`config.mk`:
```
export PLATFORM = asap7
export DESIGN_NAME = dma_multiplane_tlp_addr_gen
export DESIGN_NICKNAME = d
export VERILOG_FILES = /design/src/rtl/dma_multiplane_tlp_addr_gen.sv
export SDC_FILE = /design/constraint.sdc
export NUM_CORES = 1
export LEC_CHECK = 0
export ABC_AREA = 1
export BUFFER_PORTS_ARGS = -buffer_cell BUFx2_ASAP7_75t_R
export CORE_MARGIN = 1
export CORE_UTILIZATION = 46
export CORNER = BC
export DETAILED_ROUTE_END_ITERATION = 10
export GPL_TIMING_DRIVEN = 1
export PLACE_DENSITY = 0.69
export SYNTH_ARGS = -nofsm -noshare
export SYNTH_HDL_FRONTEND = slang
export SYNTH_SLANG_ARGS = --single-unit
```
`constraint.sdc`:
```
# times in ps, capacitances in fF
create_clock -name axi_clk -period 290 [get_ports axi_clk]
set_input_delay 0 -clock axi_clk [delete_from_list [all_inputs] [get_ports axi_clk]]
set_output_delay 0 -clock axi_clk [all_outputs]
set_load 2 [all_outputs]
```
`src/rtl/dma_multiplane_tlp_addr_gen.sv`:
```
// Multi-plane PCIe write-request generator: walks each line of each plane in TLP-sized
// chunks limited by the effective max payload and by 4 KB address boundaries.
module dma_multiplane_tlp_addr_gen #(
  parameter int unsigned NUM_PLANES            = 3,
  parameter int unsigned ADDR_WIDTH            = 64,
  parameter int unsigned LSIZE_WIDTH           = 14,
  parameter int unsigned LINES_WIDTH           = 12,
  parameter int unsigned MAX_PCIE_PAYLOAD_SIZE = 128,
  parameter int unsigned PEND_WIDTH            = 3
) (
  input  logic                             axi_clk,
  input  logic                             axi_reset_n,
  input  logic                             cfg_bus_mast_en,
  input  logic [2:0]                       cfg_setmaxpld,
  input  logic [NUM_PLANES*ADDR_WIDTH-1:0] fstart,
  input  logic [LSIZE_WIDTH-1:0]           line_size,
  input  logic [LSIZE_WIDTH-1:0]           line_pitch,
  input  logic [LINES_WIDTH-1:0]           num_lines,
  input  logic                             frame_start,
  input  logic                             line_ready,
  output logic                             req_valid,
  input  logic                             req_ready,
  output logic [ADDR_WIDTH-1:0]            req_addr,
  output logic [9:0]                       req_len_dw,
  output logic [1:0]                       req_plane,
  output logic                             req_eol,
  output logic                             req_eof,
  output logic                             busy,
  output logic                             frame_done,
  output logic                             pend_ovf
);

  // Chunk/remaining width: must hold both a full line and a 4096 B chunk.
  localparam int unsigned CW = (LSIZE_WIDTH > 13) ? LSIZE_WIDTH : 13;

  typedef enum logic [2:0] {StIdle, StWait, StCalc, StIssue, StNext} state_e;

  state_e                  r_state, w_state_nxt;
  logic [ADDR_WIDTH-1:0]   r_base [NUM_PLANES];
  logic [ADDR_WIDTH-1:0]   w_base_nxt [NUM_PLANES];
  logic [LSIZE_WIDTH-1:0]  r_size, w_size_nxt, r_pitch, w_pitch_nxt;
  logic [LINES_WIDTH-1:0]  r_num_lines, w_num_lines_nxt, r_line_cnt, w_line_cnt_nxt;
  logic [CW-1:0]           r_eff, w_eff_nxt, r_rem, w_rem_nxt, r_chunk, w_chunk_nxt;
  logic [ADDR_WIDTH-1:0]   r_cur_addr, w_cur_addr_nxt;
  logic [1:0]              r_plane, w_plane_nxt;
  logic [PEND_WIDTH-1:0]   r_pend, w_pend_nxt;
  logic                    r_ovf, w_ovf_nxt, r_held;

  logic [2:0]              w_sel;
  logic [CW-1:0]           w_eff, w_eff_raw, w_bound, w_chunk;
  logic [12:0]             w_bound13;
  logic                    w_last_plane, w_last_line, w_accept, w_do_next, w_start_line, w_inc;
  logic [1:0]              w_next_plane;
  logic [ADDR_WIDTH-1:0]   w_next_base;

  always_comb begin
    w_sel     = (cfg_setmaxpld > 3'd5) ? 3'd5 : cfg_setmaxpld;
    w_eff_raw = CW'(128) << w_sel;
    w_eff     = (w_eff_raw > CW'(MAX_PCIE_PAYLOAD_SIZE)) ? CW'(MAX_PCIE_PAYLOAD_SIZE) : w_eff_raw;
    w_bound13 = 13'h1000 - {1'b0, r_cur_addr[11:0]};
    w_bound   = CW'(w_bound13);
    w_chunk   = r_rem;
    if (r_eff < w_chunk)   w_chunk = r_eff;
    if (w_bound < w_chunk) w_chunk = w_bound;
    w_next_plane = r_plane + 2'd1;
    w_next_base  = r_base[0];
    for (int unsigned p = 0; p < NUM_PLANES; p++) begin
      if (2'(p) == w_next_plane) w_next_base = r_base[p];
    end
  end

  assign w_last_plane = (r_plane == 2'(NUM_PLANES - 1));
  assign w_last_line  = (r_line_cnt == LINES_WIDTH'(r_num_lines - LINES_WIDTH'(1)));
  assign busy         = (r_state != StIdle);
  assign req_valid    = (r_state == StIssue) && (cfg_bus_mast_en || r_held);
  assign w_accept     = req_valid && req_ready;
  assign req_addr     = r_cur_addr;
  assign req_len_dw   = r_chunk[11:2];
  assign req_plane    = r_plane;
  assign req_eol      = (r_state == StIssue) && (r_rem == r_chunk);
  assign req_eof      = req_eol && w_last_plane && w_last_line;
  assign pend_ovf     = r_ovf;

  always_comb begin
    w_state_nxt     = r_state;
    w_base_nxt      = r_base;
    w_size_nxt      = r_size;
    w_pitch_nxt     = r_pitch;
    w_num_lines_nxt = r_num_lines;
    w_line_cnt_nxt  = r_line_cnt;
    w_eff_nxt       = r_eff;
    w_rem_nxt       = r_rem;
    w_chunk_nxt     = r_chunk;
    w_cur_addr_nxt  = r_cur_addr;
    w_plane_nxt     = r_plane;
    w_pend_nxt      = r_pend;
    w_ovf_nxt       = r_ovf;
    frame_done      = 1'b0;
    w_start_line    = 1'b0;
    w_do_next       = 1'b0;
    w_inc           = line_ready && (r_state != StIdle);

    unique case (r_state)
      StIdle: begin
        if (frame_start) begin
          for (int unsigned p = 0; p < NUM_PLANES; p++) begin
            w_base_nxt[p] = fstart[p*ADDR_WIDTH +: ADDR_WIDTH] & ~ADDR_WIDTH'(3);
          end
          w_size_nxt      = {line_size[LSIZE_WIDTH-1:2], 2'b00};
          // Pitch is kept DW-aligned so every line base stays DW-aligned.
          w_pitch_nxt     = {line_pitch[LSIZE_WIDTH-1:2], 2'b00};
          w_num_lines_nxt = num_lines;
          w_eff_nxt       = w_eff;
          w_line_cnt_nxt  = '0;
          w_ovf_nxt       = 1'b0;
          w_state_nxt     = StWait;
        end
      end
      StWait: begin
        if (r_num_lines == '0) begin
          frame_done  = 1'b1;
          w_state_nxt = StIdle;
        end else if (r_pend != '0) begin
          w_start_line   = 1'b1;
          w_plane_nxt    = 2'd0;
          w_rem_nxt      = CW'(r_size);
          w_cur_addr_nxt = r_base[0];
          w_state_nxt    = StCalc;
        end
      end
      StCalc: begin
        if (r_rem == '0) begin
          w_state_nxt = StNext;
        end else begin
          w_chunk_nxt = w_chunk;
          w_state_nxt = StIssue;
        end
      end
      StIssue: begin
        if (w_accept) begin
          w_cur_addr_nxt = r_cur_addr + ADDR_WIDTH'(r_chunk);
          w_rem_nxt      = r_rem - r_chunk;
          if (r_rem != r_chunk) w_state_nxt = StCalc;
          else                  w_do_next   = 1'b1;
        end
      end
      StNext:  w_do_next = 1'b1;
      default: w_state_nxt = StIdle;
    endcase

    // Plane/line advance is folded into the final accept so frame_done lines up with it.
    if (w_do_next) begin
      if (w_last_plane) begin
        for (int unsigned p = 0; p < NUM_PLANES; p++) begin
          w_base_nxt[p] = r_base[p] + ADDR_WIDTH'(r_pitch);
        end
        w_line_cnt_nxt = r_line_cnt + LINES_WIDTH'(1);
        if (w_last_line) begin
          frame_done  = 1'b1;
          w_state_nxt = StIdle;
        end else begin
          w_state_nxt = StWait;
        end
      end else begin
        w_plane_nxt    = w_next_plane;
        w_rem_nxt      = CW'(r_size);
        w_cur_addr_nxt = w_next_base;
        w_state_nxt    = StCalc;
      end
    end

    if ((r_state == StIdle) && frame_start) begin
      w_pend_nxt = '0;
    end else if (w_inc && !w_start_line) begin
      if (r_pend == {PEND_WIDTH{1'b1}}) w_ovf_nxt  = 1'b1;
      else                              w_pend_nxt = r_pend + PEND_WIDTH'(1);
    end else if (!w_inc && w_start_line) begin
      w_pend_nxt = r_pend - PEND_WIDTH'(1);
    end
  end

  always_ff @(posedge axi_clk or negedge axi_reset_n) begin
    if (!axi_reset_n) begin
      r_state     <= StIdle;
      r_base      <= '{default: '0};
      r_size      <= '0;
      r_pitch     <= '0;
      r_num_lines <= '0;
      r_line_cnt  <= '0;
      r_eff       <= '0;
      r_rem       <= '0;
      r_chunk     <= '0;
      r_cur_addr  <= '0;
      r_plane     <= '0;
      r_pend      <= '0;
      r_ovf       <= 1'b0;
      r_held      <= 1'b0;
    end else begin
      r_state     <= w_state_nxt;
      r_base      <= w_base_nxt;
      r_size      <= w_size_nxt;
      r_pitch     <= w_pitch_nxt;
      r_num_lines <= w_num_lines_nxt;
      r_line_cnt  <= w_line_cnt_nxt;
      r_eff       <= w_eff_nxt;
      r_rem       <= w_rem_nxt;
      r_chunk     <= w_chunk_nxt;
      r_cur_addr  <= w_cur_addr_nxt;
      r_plane     <= w_plane_nxt;
      r_pend      <= w_pend_nxt;
      r_ovf       <= w_ovf_nxt;
      // Keeps an offered request alive if bus mastering is revoked before acceptance.
      r_held      <= req_valid && !req_ready;
    end
  end

endmodule

```
`asap7_excerpts/config.mk`:
```
# From asap7/config.mk (excerpt)
# The design's config.mk overrides what is set with ?=.
export DONT_USE_CELLS          = *x1p*_ASAP7* *xp*_ASAP7*
export DONT_USE_CELLS          += SDF* ICG*
export IO_PLACER_H             ?= M4
export IO_PLACER_V             ?= M5
export MIN_ROUTING_LAYER       ?= M2
export MIN_CLK_ROUTING_LAYER   ?= M4
export MAX_ROUTING_LAYER       ?= M7
```
`asap7_excerpts/tech.lef`:
```
# From asap7/lef/asap7_tech_1x_201209.lef (excerpt)
LAYER M1
  TYPE ROUTING ;
  DIRECTION VERTICAL ;
  PITCH 0.036 ;
  WIDTH 0.018 ;
END M1
LAYER M2
  TYPE ROUTING ;
  DIRECTION HORIZONTAL ;
  WIDTH 0.018 ;
  PITCH 0.045 0.036 ;
END M2
LAYER M3
  TYPE ROUTING ;
  DIRECTION VERTICAL ;
  PITCH 0.036 ;
  WIDTH 0.018 ;
END M3
LAYER M4
  TYPE ROUTING ;
  DIRECTION HORIZONTAL ;
  PITCH 0.048 ;
  WIDTH 0.024 ;
END M4
LAYER M5
  TYPE ROUTING ;
  DIRECTION VERTICAL ;
  PITCH 0.048 ;
  WIDTH 0.024 ;
END M5
LAYER M6
  TYPE ROUTING ;
  DIRECTION HORIZONTAL ;
  PITCH 0.064 ;
  WIDTH 0.032 ;
END M6
LAYER M7
  TYPE ROUTING ;
  DIRECTION VERTICAL ;
  PITCH 0.064 ;
  WIDTH 0.032 ;
  TYPE ROUTING ;
  DIRECTION VERTICAL ;
END M7
# From asap7/lef/asap7sc7p5t_28_R_1x_220121a.lef (excerpt)
SITE asap7sc7p5t
  CLASS CORE ;
  SIZE 0.054 BY 0.270 ;
END asap7sc7p5t
```
`asap7_excerpts/setRC.tcl`:
```
# From asap7/setRC.tcl (excerpt)
# kohm/um and fF/um, for estimates until the routed wires are extracted.
set_layer_rc -layer M2 -resistance 4.62311E-02 -capacitance 1.84542E-01
set_layer_rc -layer M3 -resistance 3.63251E-02 -capacitance 1.53955E-01
set_layer_rc -layer M4 -resistance 2.03083E-02 -capacitance 1.89434E-01
set_layer_rc -layer M5 -resistance 1.93005E-02 -capacitance 1.71593E-01
set_layer_rc -layer M6 -resistance 1.18619E-02 -capacitance 1.76146E-01
set_layer_rc -layer M7 -resistance 1.25311E-02 -capacitance 1.47030E-01
set_wire_rc -signal -resistance 3.23151E-02 -capacitance 1.73323E-01
set_wire_rc -clock -resistance 5.13971E-02 -capacitance 1.44549E-01
```
`asap7_excerpts/cells.lib`:
```
/* Parts of the Liberty data used for synthesis and timing (excerpt, values as in the source). It
   holds, for a selection of cell families, the type with the most total area after synthesis. It
   also covers part of the worst setup path after layout. Delay tables are given for some arcs of
   that path, cut to the rows and columns near its slews and loads. All files have the units and
   conditions of the first. Other cells, attributes and tables are omitted. */
/* asap7/lib/NLDM/asap7sc7p5t_INVBUF_RVT_FF_nldm_220122.lib.gz */
library (asap7sc7p5t_INVBUF_RVT_FF_nldm_211120) {
  delay_model : table_lookup;
  capacitive_load_unit (1,ff);
  leakage_power_unit : "1pW";
  time_unit : "1ps";
  voltage_unit : "1V";
  nom_temperature : 0;
  nom_voltage : 0.77;
  operating_conditions (PVT_0P77V_0C) {
    process : 1;
    temperature : 0;
    voltage : 0.77;
  }
  lu_table_template (delay_template_7x7_x1) {
    variable_1 : input_net_transition;
    variable_2 : total_output_net_capacitance;
  }
  cell (BUFx6f_ASAP7_75t_R) {
    area : 0.1458;
    pin (Y) {
      direction : output;
      function : "A";
      max_capacitance : 184.32;
      timing () {
        related_pin : "A";
        timing_sense : positive_unate;
        timing_type : combinational;
        cell_rise (delay_template_7x7_x1) {
          index_1 ("5, 10, 20, 40, 80");
          index_2 ("2.88, 5.76");
          values ( \
            "11.1796, 12.8783", \
            "12.7552, 14.4453", \
            "15.2904, 17.0001", \
            "18.7636, 20.5212", \
            "23.2679, 25.1298" \
          );
        }
      }
    }
    pin (A) {
      direction : input;
      capacitance : 1.33316;
    }
  }
  cell (INVx1_ASAP7_75t_R) {
    area : 0.04374;
    pin (Y) {
      direction : output;
      function : "!A";
      max_capacitance : 46.08;
      timing () {
        related_pin : "A";
        timing_sense : negative_unate;
        timing_type : combinational;
        cell_fall (delay_template_7x7_x1) {
          index_1 ("20, 40");
          index_2 ("0.72, 1.44");
          values ( \
            "7.4414, 10.1602", \
            "9.35102, 13.0167" \
          );
        }
      }
    }
    pin (A) {
      direction : input;
      capacitance : 0.683716;
    }
  }
}
/* asap7/lib/NLDM/asap7sc7p5t_OA_RVT_FF_nldm_211120.lib.gz */
library (asap7sc7p5t_OA_RVT_FF_nldm_211120) {
  lu_table_template (delay_template_7x7_x1) {
    variable_1 : input_net_transition;
    variable_2 : total_output_net_capacitance;
  }
  cell (OAI21x1_ASAP7_75t_R) {
    area : 0.11664;
    leakage_power () {
      value : 91.5746;
    }
    pin (Y) {
      direction : output;
      function : "(!A1 * !A2) + (!B)";
      max_capacitance : 46.08;
      timing () {
        related_pin : "A2";
        timing_sense : negative_unate;
        timing_type : combinational;
        cell_fall (delay_template_7x7_x1) {
          index_1 ("5, 10");
          index_2 ("0.72, 1.44");
          values ( \
            "6.1407, 7.62529", \
            "7.03989, 8.62288" \
          );
        }
      }
    }
    pin (A1) {
      direction : input;
      capacitance : 1.23921;
    }
    pin (A2) {
      direction : input;
      capacitance : 1.07892;
    }
    pin (B) {
      direction : input;
      capacitance : 1.37889;
    }
  }
}
/* asap7/lib/NLDM/asap7sc7p5t_SIMPLE_RVT_FF_nldm_211120.lib.gz */
library (asap7sc7p5t_SIMPLE_RVT_FF_nldm_250407) {
  lu_table_template (delay_template_7x7) {
    variable_1 : input_net_transition;
    variable_2 : total_output_net_capacitance;
  }
  cell (NAND2x1_ASAP7_75t_R) {
    area : 0.08748;
    cell_leakage_power : 73.0228;
    leakage_power () {
      value : 73.0228;
    }
    pin (Y) {
      direction : output;
      function : "(!A) + (!B)";
      max_capacitance : 46.08;
    }
    pin (A) {
      direction : input;
      capacitance : 1.07898;
    }
    pin (B) {
      direction : input;
      capacitance : 1.08055;
    }
  }
  cell (NAND3x1_ASAP7_75t_R) {
    area : 0.16038;
    pin (Y) {
      direction : output;
      function : "(!A) + (!B) + (!C)";
      max_capacitance : 46.08;
      timing () {
        related_pin : "C";
        timing_sense : negative_unate;
        timing_type : combinational;
        cell_rise (delay_template_7x7) {
          index_1 ("5, 10, 20, 40");
          index_2 ("0.72, 1.44, 2.88");
          values ( \
            "10.8829, 12.9302, 16.903", \
            "12.5021, 14.5585, 18.5541", \
            "15.8824, 17.9823, 21.9882", \
            "21.3146, 23.981, 28.7165" \
          );
        }
      }
    }
    pin (A) {
      direction : input;
      capacitance : 1.42068;
    }
    pin (B) {
      direction : input;
      capacitance : 1.38196;
    }
    pin (C) {
      direction : input;
      capacitance : 1.33341;
    }
  }
  cell (NOR2x1_ASAP7_75t_R) {
    area : 0.08748;
    pin (Y) {
      direction : output;
      function : "(!A * !B)";
      max_capacitance : 46.08;
      timing () {
        related_pin : "B";
        timing_sense : negative_unate;
        timing_type : combinational;
        cell_fall (delay_template_7x7) {
          index_1 ("10, 20, 40");
          index_2 ("0.72, 1.44");
          values ( \
            "7.09374, 9.07232", \
            "8.81029, 11.4265", \
            "11.1162, 14.5169" \
          );
        }
      }
    }
    pin (A) {
      direction : input;
      capacitance : 1.08944;
    }
    pin (B) {
      direction : input;
      capacitance : 1.10419;
    }
  }
  cell (XOR2x2_ASAP7_75t_R) {
    area : 0.16038;
    pin (Y) {
      direction : output;
      function : "(A * !B) + (!A * B)";
      max_capacitance : 92.16;
      timing () {
        related_pin : "A";
        timing_sense : non_unate;
        timing_type : combinational;
        cell_rise (delay_template_7x7) {
          index_1 ("5, 10, 20");
          index_2 ("1.44, 2.88, 5.76");
          values ( \
            "23.4709, 26.0977, 30.5693", \
            "24.9618, 27.5928, 32.0635", \
            "27.5547, 30.1879, 34.6614" \
          );
        }
      }
    }
    pin (A) {
      direction : input;
      capacitance : 0.995826;
    }
    pin (B) {
      direction : input;
      capacitance : 1.08174;
    }
  }
}
/* asap7/lib/NLDM/asap7sc7p5t_SEQ_RVT_FF_nldm_220123.lib */
library (asap7sc7p5t_SEQ_RVT_FF_nldm_220123) {
  lu_table_template (delay_template_7x7) {
    variable_1 : input_net_transition;
    variable_2 : total_output_net_capacitance;
  }
  cell (DFFASRHQNx1_ASAP7_75t_R) {
    area : 0.37908;
    leakage_power () {
      value : 190.671;
    }
    pin (QN) {
      direction : output;
      function : "IQN";
      max_capacitance : 46.08;
      timing () {
        related_pin : "CLK";
        timing_sense : non_unate;
        timing_type : rising_edge;
        cell_fall (delay_template_7x7) {
          index_1 ("10, 20");
          index_2 ("1.44, 2.88, 5.76, 11.52");
          values ( \
            "41.9779, 48.2945, 57.9249, 73.4601", \
            "44.7739, 51.0991, 60.73, 76.2625" \
          );
        }
      }
    }
    pin (CLK) {
      direction : input;
      capacitance : 0.503152;
    }
    pin (D) {
      direction : input;
      capacitance : 0.623429;
    }
    pin (RESETN) {
      direction : input;
      capacitance : 0.802909;
    }
    pin (SETN) {
      direction : input;
      capacitance : 1.16446;
    }
    ff (IQN,IQNN) {
      clear : "!SETN";
      clocked_on : "CLK";
      next_state : "!D";
      preset : "!RESETN";
    }
  }
}
```
The excerpt's cells in the synthesized netlist
{ "synth_cell_usage": {"columns": ["lib_cell", "count", "area_um2"], "rows": [
  ["DFFASRHQNx1", 342, 129.645],
  ["NAND2x1", 425, 37.179],
  ["OAI21x1", 317, 36.975],
  ["NOR2x1", 377, 32.980],
  ["INVx1", 463, 20.252],
  ["XOR2x2", 121, 19.406],
  ["NAND3x1", 44, 7.057],
  ["BUFx6f", 4, 0.583],
  ["other types (42)", 1493, 160.832],
  ["total", 3586, 444.909]
]} }

Slew, load and delay along the final worst setup path
Extracted parasitics: loads include the wires, and delays are computed at the effective capacitance, not at the whole load.
{ "layout_path_start": {"kind": "flip-flop to output port", "launch_clk_at_ps": 70.8} }
{ "layout_path_arcs": {"columns": ["lib_cell", "arc", "edges", "input_wire_delay_ps", "input_transition_ps", "fanout", "load_cap_fF", "cell_delay_ps"], "rows": [
  ["DFFASRHQNx1", "CLK to QN", "rise to fall", 0.0, 15.0, 2, 3.04, 50.1],
  ["NAND2x2", "A to Y", "fall to rise", 0.3, 28.1, 2, 3.82, 18.0],
  ["BUFx6f", "A to Y", "rise to rise", 0.2, 20.8, 4, 5.07, 16.5],
  ["BUFx6f", "A to Y", "rise to rise", 0.5, 9.2, 1, 1.31, 11.6],
  ["OAI21x1", "A2 to Y", "rise to fall", 0.2, 4.7, 1, 1.40, 7.4],
  ["NAND2x1", "B to Y", "fall to rise", 0.2, 13.7, 1, 1.18, 10.1],
  ["XOR2x2", "A to Y", "rise to rise", 0.1, 12.3, 1, 1.63, 25.8],
  ["NOR3x1", "C to Y", "rise to fall", 0.2, 9.9, 1, 1.63, 13.2],
  ["NAND3x1", "C to Y", "fall to rise", 0.2, 16.6, 1, 1.75, 17.7],
  ["NOR3x1", "B to Y", "rise to fall", 0.1, 21.2, 1, 1.76, 15.6],
  ["NAND3x1", "A to Y", "fall to rise", 0.2, 17.1, 2, 1.91, 14.3],
  ["INVx1", "A to Y", "rise to fall", 0.3, 21.0, 1, 1.15, 9.1],
  ["NAND2x1", "A to Y", "fall to rise", 0.1, 10.9, 2, 2.57, 14.7],
  ["NOR2x1", "B to Y", "rise to fall", 0.3, 20.8, 1, 1.22, 10.7],
  ["BUFx3", "A to Y", "fall to fall", 0.2, 11.9, 1, 2.36, 15.3]
]} }
{ "layout_path_end": {"arrival_time_ps": 324.4, "required_time_ps": 290.0, "slack_ps": -34.4} }

==> results by group <==
Timing
  • Max_slew headroom: 0.438
  • Max frequency: 3080 MHz
  • Slew Viols, Final: 0
  • RSZ-0062 raised after global routing: true
  • Min setup slack post-route: -34.4 ps
  • Minimum clock period: 324 ps
  • Final hold violation count: 5
  • Clk_skew: 7.78 ps
  • Worst Tran Pin Value: 180 ps
  • Final period util: 1.12
  • Hold slack: -2.49 ps
  • Final setup viols: 163

Synthesis
  • Largest area contributor in the synthesized netlist: DFFASRHQNx1
  • Synth cell types: 50
  • Syn Area/Cell: 0.124 µm²
  • Largest family of logic cells by synthesized area: simple AND/OR/NAND/NOR gates
  • Compound-Gate Fraction of Synth Area: 0.281
  • Post-Synthesis Cells: 3586
  • Synth area leaders: DFFASRHQNx1 29%, NAND2x1 8.4%, OAI21x1 8.3%
  • Simple-gate area share of the yosys netlist: 0.282
  • Asr flop ratio synth: 1.00
  • Share of the synthesized area in the top cell type: 0.291
  • Synth Warn #: 1
  • Post-synthesis sequential area ratio: 0.291
  • Mapped Area: 445 µm²
  • Adder-cell share of the synthesized area: 0.00629
  • XOR/XNOR share of the synthesized area: 0.0581
  • Synthesized flop and latch total: 342
  • Synth Flop Type: DFFASRHQNx1

Run status
  • Outcome: finished with violations
  • Failing checks: hold timing, setup timing

Global routing
  • First-pass GRT wire length: 21500 µm
  • Global-route M4 utilization: 0.0412
  • Global route hottest layer: M2
  • M3 Track Usage GR: 0.311
  • Aggregate global routing overflow: 0
  • Largest net degree at the start of global routing: 60
  • Vias in the first global route: 37439
  • GRT Util Overall: 0.156
  • M2 Resource Use GR: 0.377

Worst setup path
  • CP bufs+invs: 4
  • CP Max Fanout: 4
  • CP required: 290 ps
  • Cell Chain, Critical Path: NAND2x2, BUFx6f, BUFx6f, OAI21x1, NAND2x1, XOR2x2, NOR3x1, NAND3x1, NOR3x1, NAND3x1, INVx1, NAND2x1, NOR2x1, BUFx3
  • Cell family with most CP delay: simple AND/OR/NAND/NOR gates
  • Setup crit end kind: output port
  • Slowest CP cell: DFFASRHQNx1
  • Worst Reg-to-Reg Cells: 17
  • Startpoint types: register
  • CP arrival: 324 ps
  • WS Path Type: register to output port
  • Max incr delay on CP: 50 ps
  • Cell count along the critical path: 14

Die
  • Initial Utilization: 0.466
  • Die Span X: 33.1 µm
  • Die height: 33.1 µm
  • Ports: 323
  • Die area: 0.00110 mm²
  • # rows: 114
  • CORE AREA: 956 µm²

Clocking
  • CTS buffer count: 21
  • H-tree Lvls: 1
  • CTS Buffer Depth: 3
  • Clock transition at path regs: 23 ps
  • Later-pin clock latency in the skew report: 73 ps
  • CTS root buffer: BUFx8
  • TritonCTS clock tree: built
  • Clk sink count: 342

Placement
  • Area after DPL: 505 µm²
  • Final HPWL DP: 11000 µm
  • GPL Wtd Cong: 0.651
  • Setup slack at placement: -2.98 ps
  • Port bufs: 309

Final layout
  • Final core occ: 0.648
  • Fraction of layout cells with a size suffix above 1: 0.437
  • Fillers: 4838
  • Fin nets: 5874
  • Finished Cell Area: 619 µm²
  • N_diodes: 0
  • Layout area overhead: 39.2%

Detailed routing
  • Via Count: 43991
  • DRT Wirelength: 15400 µm
  • Via-per-instance ratio: 7.42
  • Antenna-violating nets left: 0
  • Drt pass-1 iters: 4
  • 1st-iter DRT viols: 804
  • M3 routed WL: 7420 µm
  • M4 WL: 2380 µm
  • Avg WL per Cell: 2.60 µm
  • M2 wire length: 5100 µm
  • DRC: 0

Power and ir drop
  • Peak supply drop: 10.3 mV
  • P per Cell Area: 26100 mW/mm²
  • Power Total: 16.2 mW
  • Pleak: 374 nW

Run
  • Max Cap Viol: 0

Min path
  • Hold path depth: 8
  • Min-Delay Path Class: input pin to register
cell type report:
cell class,instances,area [µm²],share of cell area
Tie cell,342,15.0,0.0242
Clock buffer,30,7.73,0.0125
Timing Repair inverter,1,0.0583,0.0000942
Timing Repair Buffer,1854,153,0.247
Tap cell,286,8.34,0.0135
Multi-Input combinational cell,2583,283,0.457
Inverter,482,21.8,0.0353
Clock inverter,5,0.467,0.000754
Sequential cell,342,130,0.209
sequential cells by signal, indices dropped and copies added, names as in the netlist:
signal and cells:
r_pend 3, r_rem 14, r_num_lines 12, r_chunk 13, r_size 12, r_base 192
pend_ovf 1, r_held 1, req_plane 2, req_addr 64, r_state 3, r_eff 1
r_pitch 12, r_line_cnt 12
power by group:
part	internal, mW	switching [mW]	leakage, nW
Clock	0.751	0.693	7.91
Combinational	5.14	5.85	327
Sequential	2.75	0.985	38.2
Total	8.64	7.52	374
cell usage after synthesis, types with 37 or more instances:
cell and number:
AO21x1 204, AOI211x1 74, BUFx2 124, OA21x2 147
NAND3x1 44, AND2x2 130, INVx1 463, NAND2x1 425
OAI21x1 317, OR4x1 43, AND4x1 40, AOI21x1 168
AND3x1 179, XOR2x2 121, AOI22x1 81, NOR2x1 377
BUFx3 41, XNOR2x2 37, DFFASRHQNx1 342
worst paths after layout:
check / startpoint / endpoint / slack [ps]
max: r_num_lines[0] / req_eof / -34
min: fstart[119] / r_base[119] / -2
max reg2reg: r_chunk[10] / r_base[31] / -23
min reg2reg: r_base[142] / r_base[142] / 39
max in group asynchronous: axi_reset_n / req_addr[13] / 158
min in group asynchronous: axi_reset_n / r_base[48] / 2
per-layer routing:
layer  share of wire  vias to the layer above
M1                 -                    15684
M2              0.33                    23696
M3              0.48                     4112
M4              0.15                      479
M5             0.033                       18
M6           0.00058                        2
M7           0.00026                        -
kinds of logic (layout without fill, tap and decap cells):
kind of cell    Yosys count  in the layout
simple gates           1333           1334
buf+inv                 661           2372
flops                   342            342
fa+ha+maj                18             18
compound gates         1070           1070
xor+xnor                161            161
other cells               1            342
cell usage in the layout (no fill, tap or decap), drive strengths merged, types with 81 or more instances in the layout:
master	netlist	routed
XOR2	123	123
NAND2	435	435
AOI21	168	168
AND3	180	180
BUF	179	1884
OA21	147	147
OAI21	317	317
AOI22	81	81
TIEHI	1	342
INV	482	488
AND2	131	131
AO21	206	206
DFFASRHQN	342	342
NOR2	387	387
per-stage QoR:
| stage | std cells | setup TNS [ps] |
|---|---|---|
| after floorplan | 3927 | -15.0 |
| after global placement | 4635 | -0.660 |
| after detailed placement | 4635 | -13.9 |
| after CTS | 5668 | -76.4 |
| after global routing | 5925 | -2753 |
| final | 5925 | -1289 |
repair_timing:
| action | 4_1_cts | 5_1_grt |
|---|---|---|
| setup endpoints to repair | 148 | 256 |
| endpoints found under the hold margin | 587 | 126 |
| setup buffers | 52 | 102 |
| pin swaps | 49 | 94 |
| hold buffers | 946 | 145 |
| gates cloned | 1 | 25 |
| resized for setup | 41 | 165 |
worst register-to-register path: stages, from the launching register on:
cell	delay, ps
DFFASRHQNx1	52
INVx3	10
NOR2x2	10
NOR2x1	11
NAND2x1	14
NOR2x1	8
AND4x1	13
NAND2x1	15
OAI21x1	17
NAND2x2	21
BUFx6f	17
NAND2x2	15
BUFx6f	23
BUFx6f	14
BUFx16f	17
BUFx12f	16
OAI21x1	10
AO21x1	13
Note: power is estimated with default switching activity, not from simulation.
